File: src/rtl/dspi_master.sv
// dspi_master: dual-line SPI initiator (host end), SPI mode 0.
// One transaction asserts ss, writes wr_count bytes, runs DUMMY turnaround
// sclk cycles (only when both a write and a read phase exist), reads rd_count
// bytes, then releases ss. Each sclk carries two bits, MSB pair first, with
// qd[1] holding the higher bit of the pair.
//
// Ports:
//   clk, reset_n          system clock, asynchronous active-low reset
//   start                 one-cycle request, ignored while busy
//   wr_count, rd_count    byte counts, latched on an accepted start
//   tx_data/valid/ready   write byte stream; tx_ready marks the accepting cycle
//   rx_data/valid         read byte stream, one-cycle strobe, no backpressure
//   busy, done            transaction in progress / one-cycle end strobe
//   ss, sclk              chip select (active low), SPI clock (idles low)
//   qd_write/qd_writeEnable/qd_read   split-tristate pad pair

module dspi_master #(
   parameter int CLK_DIV  = 2,
   parameter int CS_SETUP = 2,
   parameter int DUMMY    = 2
) (
   input  logic       clk,
   input  logic       reset_n,
   input  logic       start,
   input  logic [7:0] wr_count,
   input  logic [7:0] rd_count,
   input  logic [7:0] tx_data,
   input  logic       tx_valid,
   output logic       tx_ready,
   output logic [7:0] rx_data,
   output logic       rx_valid,
   output logic       busy,
   output logic       done,
   output logic       ss,
   output logic       sclk,
   output logic [1:0] qd_write,
   output logic [1:0] qd_writeEnable,
   input  logic [1:0] qd_read
);

   localparam int              DW         = (CLK_DIV > 1) ? $clog2(CLK_DIV) : 1;
   localparam logic [DW-1:0]   DIV_LAST   = DW'(CLK_DIV - 1);
   localparam logic [15:0]     SETUP_LAST = 16'(CS_SETUP - 1);
   localparam logic [15:0]     DUMMY_LAST = 16'(DUMMY - 1);

   typedef enum logic [2:0] {S_IDLE, S_SETUP, S_WRITE, S_TURN, S_READ, S_HOLD} state_t;

   state_t          state, post_wr;
   logic [DW-1:0]   div;
   logic [15:0]     cnt;        // SETUP/HOLD clk count, TURN sclk count
   logic [1:0]      pair;       // bit pair within the current byte
   logic [7:0]      wr_left, rd_left;
   logic [7:0]      tx_sh;
   logic [5:0]      rx_sh;
   logic            stall;      // write data underrun: sclk parked low, divider frozen
   logic            run, tick, rise, fall, fetch_first, fetch_next;

   assign run  = (state == S_WRITE) || (state == S_TURN) || (state == S_READ);
   assign tick = (div == DIV_LAST) && !stall;
   assign rise = run && tick && !sclk;
   assign fall = run && tick && sclk;

   // A byte is taken either at the end of SETUP or at the fall closing the
   // previous byte; if it is missing there, the stall waits for it.
   assign fetch_first = (state == S_SETUP) && (cnt == SETUP_LAST) && (wr_left != 8'd0);
   assign fetch_next  = (state == S_WRITE) &&
                        (stall || (fall && (pair == 2'd3) && (wr_left != 8'd1)));
   assign tx_ready    = tx_valid && (fetch_first || fetch_next);

   always_comb begin
      post_wr = S_HOLD;
      if (rd_left != 8'd0) post_wr = (DUMMY > 0) ? S_TURN : S_READ;
   end

   always_ff @(posedge clk or negedge reset_n) begin
      if (!reset_n) begin
         state          <= S_IDLE;
         div            <= '0;
         cnt            <= '0;
         pair           <= '0;
         wr_left        <= '0;
         rd_left        <= '0;
         tx_sh          <= '0;
         rx_sh          <= '0;
         stall          <= 1'b0;
         rx_data        <= '0;
         rx_valid       <= 1'b0;
         busy           <= 1'b0;
         done           <= 1'b0;
         ss             <= 1'b1;
         sclk           <= 1'b0;
         qd_write       <= '0;
         qd_writeEnable <= '0;
      end else begin
         done     <= 1'b0;
         rx_valid <= 1'b0;
         div      <= (run && !stall) ? (tick ? '0 : div + 1'b1) : '0;
         case (state)
            S_IDLE: if (start) begin
               wr_left <= wr_count;
               rd_left <= rd_count;
               busy    <= 1'b1;
               ss      <= 1'b0;
               cnt     <= '0;
               pair    <= '0;
               stall   <= 1'b0;
               state   <= S_SETUP;
            end
            S_SETUP: begin
               if (cnt != SETUP_LAST) cnt <= cnt + 16'd1;
               else if (wr_left == 8'd0) begin
                  cnt   <= '0;
                  state <= (rd_left != 8'd0) ? S_READ : S_HOLD;
               end else if (tx_valid) begin
                  tx_sh          <= {tx_data[5:0], 2'b00};
                  qd_write       <= tx_data[7:6];
                  qd_writeEnable <= 2'b11;
                  state          <= S_WRITE;
               end
            end
            S_WRITE: begin
               if (stall) begin
                  if (tx_valid) begin
                     tx_sh    <= {tx_data[5:0], 2'b00};
                     qd_write <= tx_data[7:6];
                     stall    <= 1'b0;
                  end
               end else if (rise) sclk <= 1'b1;
               else if (fall) begin
                  sclk <= 1'b0;
                  pair <= pair + 2'd1;
                  if (pair != 2'd3) begin
                     qd_write <= tx_sh[7:6];
                     tx_sh    <= {tx_sh[5:0], 2'b00};
                  end else if (wr_left == 8'd1) begin
                     qd_writeEnable <= '0;
                     qd_write       <= '0;
                     cnt            <= '0;
                     state          <= post_wr;
                  end else begin
                     wr_left <= wr_left - 8'd1;
                     if (tx_valid) begin
                        tx_sh    <= {tx_data[5:0], 2'b00};
                        qd_write <= tx_data[7:6];
                     end else stall <= 1'b1;
                  end
               end
            end
            S_TURN: begin
               if (rise) sclk <= 1'b1;
               else if (fall) begin
                  sclk <= 1'b0;
                  if (cnt == DUMMY_LAST) begin
                     cnt   <= '0;
                     state <= S_READ;
                  end else cnt <= cnt + 16'd1;
               end
            end
            S_READ: begin
               if (rise) begin
                  sclk  <= 1'b1;
                  rx_sh <= {rx_sh[3:0], qd_read};
                  if (pair == 2'd3) begin
                     rx_data  <= {rx_sh, qd_read};
                     rx_valid <= 1'b1;
                  end
               end else if (fall) begin
                  sclk <= 1'b0;
                  pair <= pair + 2'd1;
                  if (pair == 2'd3) begin
                     if (rd_left == 8'd1) begin
                        cnt   <= '0;
                        state <= S_HOLD;
                     end else rd_left <= rd_left - 8'd1;
                  end
               end
            end
            S_HOLD: begin
               if (cnt == SETUP_LAST) begin
                  ss    <= 1'b1;
                  busy  <= 1'b0;
                  done  <= 1'b1;
                  state <= S_IDLE;
               end else cnt <= cnt + 16'd1;
            end
            default: state <= S_IDLE;
         endcase
      end
   end

endmodule

File: config.mk
export PLATFORM = ihp-sg13g2
export DESIGN_NAME = dspi_master
export DESIGN_NICKNAME = d
export VERILOG_FILES = /design/src/rtl/dspi_master.sv
export SDC_FILE = /design/constraint.sdc
export NUM_CORES = 1
export LEC_CHECK = 0
export BUFFER_PORTS_ARGS = -buffer_cell sg13g2_buf_2
export CAP_MARGIN = 20
export CORE_AREA = 30 30 147 150
export CTS_BUF_LIST = sg13g2_buf_4
export DETAILED_ROUTE_END_ITERATION = 16
export DIE_AREA = 0 0 177 180
export PLACE_DENSITY = 0.73
export RECOVER_POWER = 100
export SLEW_MARGIN = 0
export SYNTH_ARGS = -nofsm -noshare
export SYNTH_HDL_FRONTEND = slang
export SYNTH_SLANG_ARGS = --single-unit
File: constraint.sdc
create_clock -name clk -period 4.3 [get_ports clk]
set_clock_uncertainty 0.05 [all_clocks]
set_input_delay 0.215 -clock clk [delete_from_list [all_inputs] [get_ports clk]]
set_output_delay 0.215 -clock clk [all_outputs]
set_load 0.1 [all_outputs]
==> results.py, run 1 <==
metrics = {
    "power_and_ir_drop": {
        "power_leakage_nw": 393,
        "power.total_mw": 2.34,
        "vdd_drop_max_mv": 3.23,
        "power_density_nw_per_um2": 300,
    },
    "synth": {
        "ys.flop_type": "dfrbpq_1",
        "synth.avg_cell_area_sq_um": 15.4,
        "yosysWarnings": 1,
        "synth-seq-area-share_pct": 46.2,
        "synth.area.top_cells": "dfrbpq_1, o21ai_1, a22oi_1",
        "syn_area_sq_um": 7320,
        "synth_top_area_share_pct": 46.2,
        "synth_fp_nets": 505,
        "yosysMostFrequentCell": "dfrbpq_1",
        "yosysUniqueCellTypes": 36,
        "ys_ff_latch": 69,
        "synth_top_area_cell": "dfrbpq_1",
        "synthCells": 475,
        "synthTopCellsByCount": "dfrbpq_1, o21ai_1, inv_1, a21oi_1, a22oi_1",
    },
    "worst_hold_path": {
        "hp-class": "primary input to flip-flop",
    },
    "floorplan": {
        "fp-row-count": 31,
        "die-height_microns": 180,
        "io-pin-count": 48,
        "taps": 0,
        "core_sq_um": 13700,
        "initial_utilization_pct": 53.6,
        "fp.dieW_microns": 177,
        "dieArea_sq_um": 31900,
    },
    "worst_setup_path": {
        "critPathBufInv": 1,
        "critPathCaptureType": "primary output",
        "cp_max_fo": 6,
        "crit_slowest_cell": "buf_1",
        "cp-start-kind": "flip-flop",
        "crit_family": "simple AND/OR/NAND/NOR gates",
        "reg2reg_slack_ns": 2.26,
        "cp_data_arrival_time_ns": 1.89,
        "crit_required_ns": 4.03,
        "crit_chain": "nor4_1 -> nand4_1 -> or4_1 -> a21oi_1 -> buf_1",
        "cpPeakStageDelay_ns": 0.36,
        "worstSetupPathType": "flip-flop to primary output",
    },
    "global_routing": {
        "antenna_found_initial": 0,
        "grt_first_pass_wirelength_microns": 22400,
        "grt_pass1_vias": 3601,
        "grt_overflow": 0,
        "grt.total_usage_pct": 5.97,
        "grt_max_degree": 17,
    },
    "timing": {
        "drv_fanout": 1,
        "tightest_slew_ns": 0.499,
        "fmax_ghz": 0.465,
        "relSlewSlack_pct": 80.1,
        "slew_violations": 0,
        "final-hold-violation-count": 0,
        "finalSetupViolCount": 0,
        "min_period_ns": 2.15,
        "rsz0062_at_grt": "no",
        "fin_setup_tns_ns": 0,
        "fin_crit_sh_pct": 50.0,
    },
    "placed_design": {
        "port_buffers": 47,
        "dp.final_hpwl_microns": 11000,
        "dp.cells": 520,
        "gp_congestion": 0.491,
    },
    "detailed_routing": {
        "vias": 3679,
        "metal3_wirelength_microns": 6240,
        "firstDrtPassIters": 4,
        "dr_wl_metal4_microns": 522,
        "via_per_inst": 6.71,
        "metal2_length_microns": 7270,
        "ant_nets": 0,
        "wl_microns": 14000,
        "dr.first_iter.drc_count": 193,
        "drc": 0,
        "wl_per_cell_microns": 25.6,
    },
    "clocking": {
        "path_clk_slew_ns": 0.04,
        "htreeDepth": 4,
        "worstSkewPairLatency_ns": 0.29,
        "cts_sinks": 69,
        "post_cts_resized": 0,
        "cts_tree": "built",
        "cts_root_buf": "buf_4",
        "ctsHoldBuffers": 0,
        "clk_path_buf_depth": 2,
        "numCtsBuffers": 17,
        "cts_setup_buffers": 0,
    },
    "layout": {
        "multiInputGateArea_sq_um": 3230,
        "register_area_sq_um": 3380,
        "fin_nets": 569,
        "fillers": 791,
        "area_growth_pct": 6.57,
        "instances_no_fill": 548,
        "layout-drive-gt1-share_pct": 9.49,
        "n_antenna_cell": 0,
    },
    "run": {
        "max_cap_violations": 0,
    },
    "outcome": {
        "status": "finished with violations",
        "violations": "fanout limit",
    },
}
==> kinds of logic (layout without fill, tap and decap cells) <==
family / count (synthesis) / in the layout / share of synthesized area (%)
DFF: 69 / 69 / 46.2
muxes: 17 / 17 / 4.21
AOI/OAI and AO/OA: 136 / 136 / 18.2
xor gates and xnor gates: 1 / 1 / 0.198
and+or+nand+nor: 171 / 171 / 21.7
buffers and inverters: 81 / 154 / 9.57
==> worst paths after layout <==
kind                                   from  depth (start not counted)          to
worst max-delay path                 cnt[5]                          5    tx_ready
worst min-delay path            wr_count[0]                          3  wr_left[0]
worst max register to register     state[1]                          8     cnt[15]
worst min register to register     tx_sh[0]                          1    tx_sh[0]
max in group asynchronous           reset_n                          4  wr_left[0]
min in group asynchronous           reset_n                          1    rx_sh[0]
==> per-layer routing <==
metal	up-vias	share of wire, %	track usage (%)
Metal5	-	0	0
Metal4	0	3.7	0.122
Metal3	104	44	9.32
Metal2	1712	52	15.0
Metal1	1863	-	-
==> layout by cell type (no fill, tap or decap), types with 2 or more instances in the layout <==
cell,netlist,routed
dfrbpq_1,69,69
o21ai_1,59,59
inv_1,44,55
buf_1,18,54
a21oi_1,36,38
a22oi_1,33,33
nand2_1,32,32
nor2_1,30,30
buf_2,4,28
nand3_1,23,23
mux2_1,17,17
buf_4,9,17
nor4_1,14,14
and2_1,13,13
nand4_1,11,11
nor3_1,10,10
nor2b_1,8,8
nand2b_1,7,7
or3_1,5,5
nand3b_1,4,4
a21o_1,4,4
and3_1,3,3
or4_1,3,3
a221oi_1,2,2
==> registers in the layout, indices dropped and copies added (netlist names) <==
signal	cells
busy	1
cnt	16
div	1
done	1
pair	2
qd_write	2
qd_writeEnable	1
rd_left	8
rx_data	8
rx_sh	6
rx_valid	1
sclk	1
ss	1
stall	1
state	3
tx_sh	8
wr_left	8
==> stage by stage <==
| stage | instance area (sq um) | setup WS, ns | hold slack, ns | utilization (%) |
|---|---|---|---|---|
| after CTS | 7850 | 2.26 | 0.0646 | 57.4 |
| after global routing | 7800 | 1.99 | 0.0423 | 57.1 |
| after global placement | 7540 | 2.41 | 0.213 | 55.2 |
| after detailed placement | 7540 | 2.32 | 0.213 | 55.2 |
| final | 7800 | 2.15 | 0.0743 | 57.1 |
| after floorplan | 7320 | 2.37 | 0.202 | - |
==> power breakdown <==
part | internal [mW] | switching, mW
clock | 0.151 | 0.153
combinational | 0.247 | 0.573
sequential | 1.12 | 0.0984
total | 1.52 | 0.824
==> worst reg2reg max path, stage by stage (launching register included) <==
cell,delay [ns]
dfrbpq_1,0.22
buf_1,0.15
or2_2,0.17
o21ai_1,0.17
nand4_1,0.26
a21oi_1,0.33
and2_1,0.26
buf_1,0.21
o21ai_1,0.09
==> layout make-up <==
type,count,area share (%)
clock buffer,17,3.16
clock inverter,11,0.767
inverter,44,3.07
multi-input combinational,325,41.4
sequential,69,43.3
timing repair buffer,82,8.28
Power figures use the tool's default switching activity.
==> run 2: changes to the inputs <==
- ABC_AREA: not set -> 1
- CORE_AREA: 30 30 147 150 -> 30 30 145 148
- DIE_AREA: 0 0 177 180 -> 0 0 175 178
- PLACE_DENSITY: 0.73 -> 0.75
- clock period: 4.3 -> 1.85 ns (I/O delays scaled with it)
==> results.py, run 2 <==
metrics = {
    "power_and_ir_drop": {
        "internal_power_mw": 3.55,
        "power_leakage_nw": 368,
        "vdd_drop_max_mv": 7.25,
        "power_density_nw_per_um2": 661,
        "p_clk_share_pct": 13.3,
        "comb_power_share_pct": 34.9,
        "p_sw_share_pct": 33.9,
        "p_switching_mw": 1.82,
        "seqPwrFrac_pct": 51.7,
    },
    "global_routing": {
        "grt.total_usage_pct": 5.68,
        "grt_max_degree": 17,
        "grt_overflow": 0,
        "grt_pass1_vias": 3471,
        "antenna_found_initial": 0,
        "grt_first_pass_wirelength_microns": 20300,
    },
    "detailed_routing": {
        "vias": 3532,
        "wl_microns": 12700,
        "drc": 0,
        "ant_nets": 0,
        "wl_per_cell_microns": 20.6,
        "dr.first_iter.drc_count": 170,
        "via_per_inst": 5.70,
        "firstDrtPassIters": 4,
    },
    "clocking": {
        "cts_sinks": 69,
        "numCtsBuffers": 17,
        "cts_tree": "built",
        "clk_path_buf_depth": 2,
        "htreeDepth": 4,
        "path_clk_slew_ns": 0.05,
        "cts_root_buf": "buf_4",
        "worstSkewPairLatency_ns": 0.29,
    },
    "synth": {
        "yosysMostFrequentCell": "nand2_1",
        "yosysUniqueCellTypes": 32,
        "ys_ff_latch": 69,
        "yosysWarnings": 1,
        "synth.avg_cell_area_sq_um": 14.0,
        "synth_top_area_share_pct": 48.6,
        "synth-seq-area-share_pct": 48.6,
        "synth.area.top_cells": "dfrbpq_1, nand2_1, o21ai_1",
        "synth_top_area_cell": "dfrbpq_1",
        "synth_fp_nets": 527,
        "synthTopCellsByCount": "nand2_1, inv_1, dfrbpq_1, o21ai_1, nor2_1",
        "ys.flop_type": "dfrbpq_1",
        "syn_area_sq_um": 6960,
        "synthCells": 497,
    },
    "placed_design": {
        "port_buffers": 47,
        "dp.cells": 571,
        "dp.final_hpwl_microns": 10100,
        "gp_congestion": 0.509,
    },
    "layout": {
        "layout_common_cells": "nand2_1, inv_1, dfrbpq_1",
        "instances_no_fill": 620,
        "largest_register_ffs": 16,
        "n_antenna_cell": 0,
        "layout-drive-gt1-share_pct": 11.5,
        "area_growth_pct": 16.7,
        "regMostFlops": "cnt",
        "layout_commonest_cell": "nand2_1",
        "fin_nets": 641,
    },
    "floorplan": {
        "dieArea_sq_um": 31200,
        "io-pin-count": 48,
        "core_sq_um": 13400,
        "taps": 0,
        "die-height_microns": 178,
        "initial_utilization_pct": 51.8,
        "fp.dieW_microns": 175,
        "fp-row-count": 31,
    },
    "outcome": {
        "status": "finished with violations",
        "violations": "fanout limit",
    },
    "timing": {
        "min_period_ns": 1.75,
        "relSlewSlack_pct": 82.4,
        "final-hold-violation-count": 0,
        "fin_hold_ws_ns": 0.0139,
        "fin_crit_sh_pct": 94.9,
        "finalSetupViolCount": 0,
        "fin_setup_tns_ns": 0,
        "slew_violations": 0,
        "rsz0062_at_grt": "yes",
        "tightest_slew_ns": 0.442,
        "drv_fanout": 1,
        "fmax_ghz": 0.570,
    },
    "worst_setup_path": {
        "cp_max_fo": 6,
        "reg2reg_slack_ns": 0.1,
        "cp_data_arrival_time_ns": 1.86,
        "cp-start-kind": "flip-flop",
        "worstSetupPathType": "flip-flop to flip-flop",
        "r2r_cells": 13,
        "critPathCaptureType": "flip-flop",
        "crit_required_ns": 1.96,
    },
    "run": {
        "max_cap_violations": 0,
    },
    "worst_hold_path": {
        "hp-class": "primary input to flip-flop",
        "hold_path_depth": 5,
    },
}
run 2: path summary, 6_finish.rpt:
kind,startpoint,endpoint
max,cnt[4],tx_sh[2]
min,rd_count[3],rd_left[3]
max reg2reg,cnt[4],tx_sh[2]
min reg2reg,div,div
max in group asynchronous,reset_n,rx_sh[2]
min in group asynchronous,reset_n,cnt[12]
run 2: worst max-delay path: stages (launching register included):
cell and delay, ns:
dfrbpq_1 0.22, nor2_1 0.10, nand3b_1 0.12, nor2_1 0.08, nand2_1 0.11, inv_1 0.07, nand3_1 0.20, nand2_1 0.11
and2_1 0.12, nand2_1 0.11, a21oi_2 0.09, buf_1 0.15, nand2_1 0.07, o21ai_1 0.05
run 2: final cells by class:
class	count	area [sq um]
Fill cell	756	5320
Multi-Input combinational cell	338	2990
Inverter	73	403
Clock buffer	17	247
Timing Repair Buffer	112	1040
Clock inverter	11	59.9
Sequential cell	69	3380
run 2: routing by layer:
metal	up-vias	global-route usage [%]	share of wire (%)	wire length [microns]
Metal3	94	8.78	43	5510
Metal4	0	0.116	4.5	573
Metal1	1899	-	-	-
Metal2	1539	14.5	52	6660
Metal5	-	0	0	0
run 2: power groups by stage:
| stage | combinational, mW | sequential [mW] | clock, mW |
|---|---|---|---|
| finish | 1.87 | 2.78 | 0.715 |
| detailed placement | 1.80 | 2.80 | 0 |
| global route | 2.08 | 2.81 | 0.795 |
| global placement | 1.76 | 2.79 | 0 |
| CTS | 1.83 | 2.77 | 0.735 |
| floorplan | 1.33 | 2.94 | 0 |
run 2: kinds of logic after synthesis:
kind of cell	after synthesis	synth area share, %
AOI/OAI and AO/OA	104	13.9
xor gates and xnor gates	10	2.09
buffers and inverters	90	8.74
DFF	69	48.6
muxes	4	1.04
and+or+nand+nor	220	25.7
run 2: repair_timing:
item,4_1_cts,5_1_grt
pin swaps,0,2
setup endpoints to repair,2,29
gates resized for setup,2,9
endpoints found under the hold margin,18,2
cloned,0,0
setup buffers,0,6
hold buffers,13,2
run 2: metrics by stage:
step	worst slack, ns	total power [mW]	utilization (%)	area [sq um]
after floorplan	0.0336	4.26	-	6960
after global placement	0.0667	4.55	55.9	7520
after detailed placement	0.0199	4.60	55.9	7520
after CTS	0.00742	5.34	59.9	8050
after global routing	-0.0152	5.68	60.4	8120
final	0.0952	5.37	60.4	8120
==> run 3: changes to the inputs <==
- CORE_AREA: 30 30 145 148 -> 30 30 149 152
- DIE_AREA: 0 0 175 178 -> 0 0 179 182
- PLACE_DENSITY: 0.75 -> 0.71
==> results.py, run 3 (synthesized netlist as in run 2, its figures left out) <==
metrics = {
    "outcome": {
        "status": "finished with violations",
        "violations": "fanout limit",
    },
    "clocking": {
        "htreeDepth": 4,
        "clk_path_buf_depth": 2,
        "cts_root_buf": "buf_4",
        "cts_sinks": 69,
        "numCtsBuffers": 17,
        "cts_tree": "built",
        "worstSkewPairLatency_ns": 0.28,
        "path_clk_slew_ns": 0.04,
    },
    "timing": {
        "min_period_ns": 1.71,
        "final-hold-violation-count": 0,
        "rsz0062_at_grt": "yes",
        "finalSetupViolCount": 0,
        "fin_ws_ns": 0.143,
        "drv_fanout": 1,
        "tightest_slew_ns": 0.433,
        "slew_violations": 0,
        "fin_crit_sh_pct": 92.3,
        "relSlewSlack_pct": 82.7,
        "fmax_ghz": 0.586,
        "fin_setup_tns_ns": 0,
    },
    "worst_setup_path": {
        "worstSetupPathType": "flip-flop to primary output",
        "cp_data_arrival_time_ns": 1.56,
        "crit_required_ns": 1.71,
        "cp-start-kind": "flip-flop",
        "critPathCaptureType": "primary output",
        "cp_max_fo": 5,
    },
    "run": {
        "max_cap_violations": 0,
    },
    "detailed_routing": {
        "firstDrtPassIters": 4,
        "metal3_wirelength_microns": 5580,
        "wl_microns": 12300,
        "dr_wl_metal4_microns": 337,
        "vias": 3506,
        "ant_nets": 0,
        "via_per_inst": 5.66,
        "dr.first_iter.drc_count": 179,
        "metal2_length_microns": 6410,
        "drc": 0,
        "wl_per_cell_microns": 19.9,
    },
    "floorplan": {
        "initial_utilization_pct": 48.5,
        "fp-row-count": 32,
        "io-pin-count": 48,
        "taps": 0,
        "dieArea_sq_um": 32600,
        "fp.dieW_microns": 179,
        "core_sq_um": 14300,
        "die-height_microns": 182,
    },
    "placed_design": {
        "gp_congestion": 0.511,
        "pre_cts_ws_ns": -0.0123,
        "dp.cells": 575,
        "port_buffers": 47,
        "dp.final_hpwl_microns": 9770,
    },
    "layout": {
        "instances_no_fill": 619,
        "n_antenna_cell": 0,
        "layout_common_cells": "nand2_1, inv_1, dfrbpq_1",
        "layout-drive-gt1-share_pct": 12.9,
        "register_area_sq_um": 3380,
        "fin_nets": 640,
        "area_growth_pct": 16.4,
        "regMostFlops": "cnt",
        "fillers": 827,
        "finalCoreUtilization_pct": 56.5,
        "largest_register_ffs": 16,
        "multiInputGateArea_sq_um": 3000,
        "layout_commonest_cell": "nand2_1",
    },
    "power_and_ir_drop": {
        "power.total_mw": 5.39,
        "power_leakage_nw": 423,
        "vdd_drop_max_mv": 8.12,
        "power_density_nw_per_um2": 666,
    },
    "global_routing": {
        "grt_max_degree": 17,
        "antenna_found_initial": 0,
        "grt.total_usage_pct": 5.29,
        "grt_pass1_vias": 3512,
        "grt_first_pass_wirelength_microns": 20100,
        "grt_overflow": 0,
    },
    "worst_hold_path": {
        "hp-class": "primary input to flip-flop",
    },
}
## run 3: cell types whose count changed in the layout (fill, tap and decap cells not counted), sizes merged
| cell | change |
|---|---|
| dlygate4sd3 | -4 |
| buf | +3 |
## run 3: path summary, 6_finish.rpt
kind	startpoint	end	slack [ns]	cells past startpoint
worst min register to register	div	div	0.22	1
max in group asynchronous	reset_n	rd_left[5]	0.82	4
worst max-delay path	state[2]	tx_ready	0.14	12
worst min-delay path	wr_count[4]	wr_left[4]	0.02	5
min in group asynchronous	reset_n	cnt[8]	0.40	2
worst max register to register	state[2]	cnt[11]	0.15	14
## run 3: cell type report
type                            count  share of cell area [%]
Inverter                           73                    5.00
Sequential cell                    69                    41.8
Multi-Input combinational cell    338                    37.0
Clock buffer                       17                    3.05
Timing Repair Buffer              111                    12.4
Clock inverter                     11                   0.739
## run 3: power by group
part	switching, mW	internal (mW)	total, mW
clock	0.356	0.352	0.708
combinational	1.27	0.633	1.90
sequential	0.184	2.60	2.78
## run 3: routing by layer
metal	GRT usage (%)	vias up	share of wire, %
Metal1	-	1892	-
Metal5	0	-	0
Metal3	8.66	74	45
Metal4	0.108	0	2.7
Metal2	12.8	1540	52
## run 3: critical path, stage by stage (launching register included)
cell,delay (ns)
dfrbpq_2,0.22
inv_2,0.06
nand2_2,0.07
nor2_2,0.10
nor2_2,0.06
nand2_2,0.04
nand3_1,0.11
nor2_2,0.11
nand2_2,0.10
nor2_2,0.09
o21ai_1,0.11
a21oi_2,0.10
buf_8,0.13
## run 3: per-stage QoR
stage                     cell area [sq um]  hold WS (ns)
after CTS                              8040       0.00143
after floorplan                        6960         0.140
after detailed placement               7530         0.208
final                                  8100        0.0150
after global placement                 7530         0.202
after global routing                   8100       0.00647
## run 3: what timing repair did
action,in CTS,in global routing
setup endpoints to repair,9,33
gates resized for setup,4,12
hold endpoints to repair,13,0
hold buffers,11,0
pin swaps,0,3
setup buffers,0,5
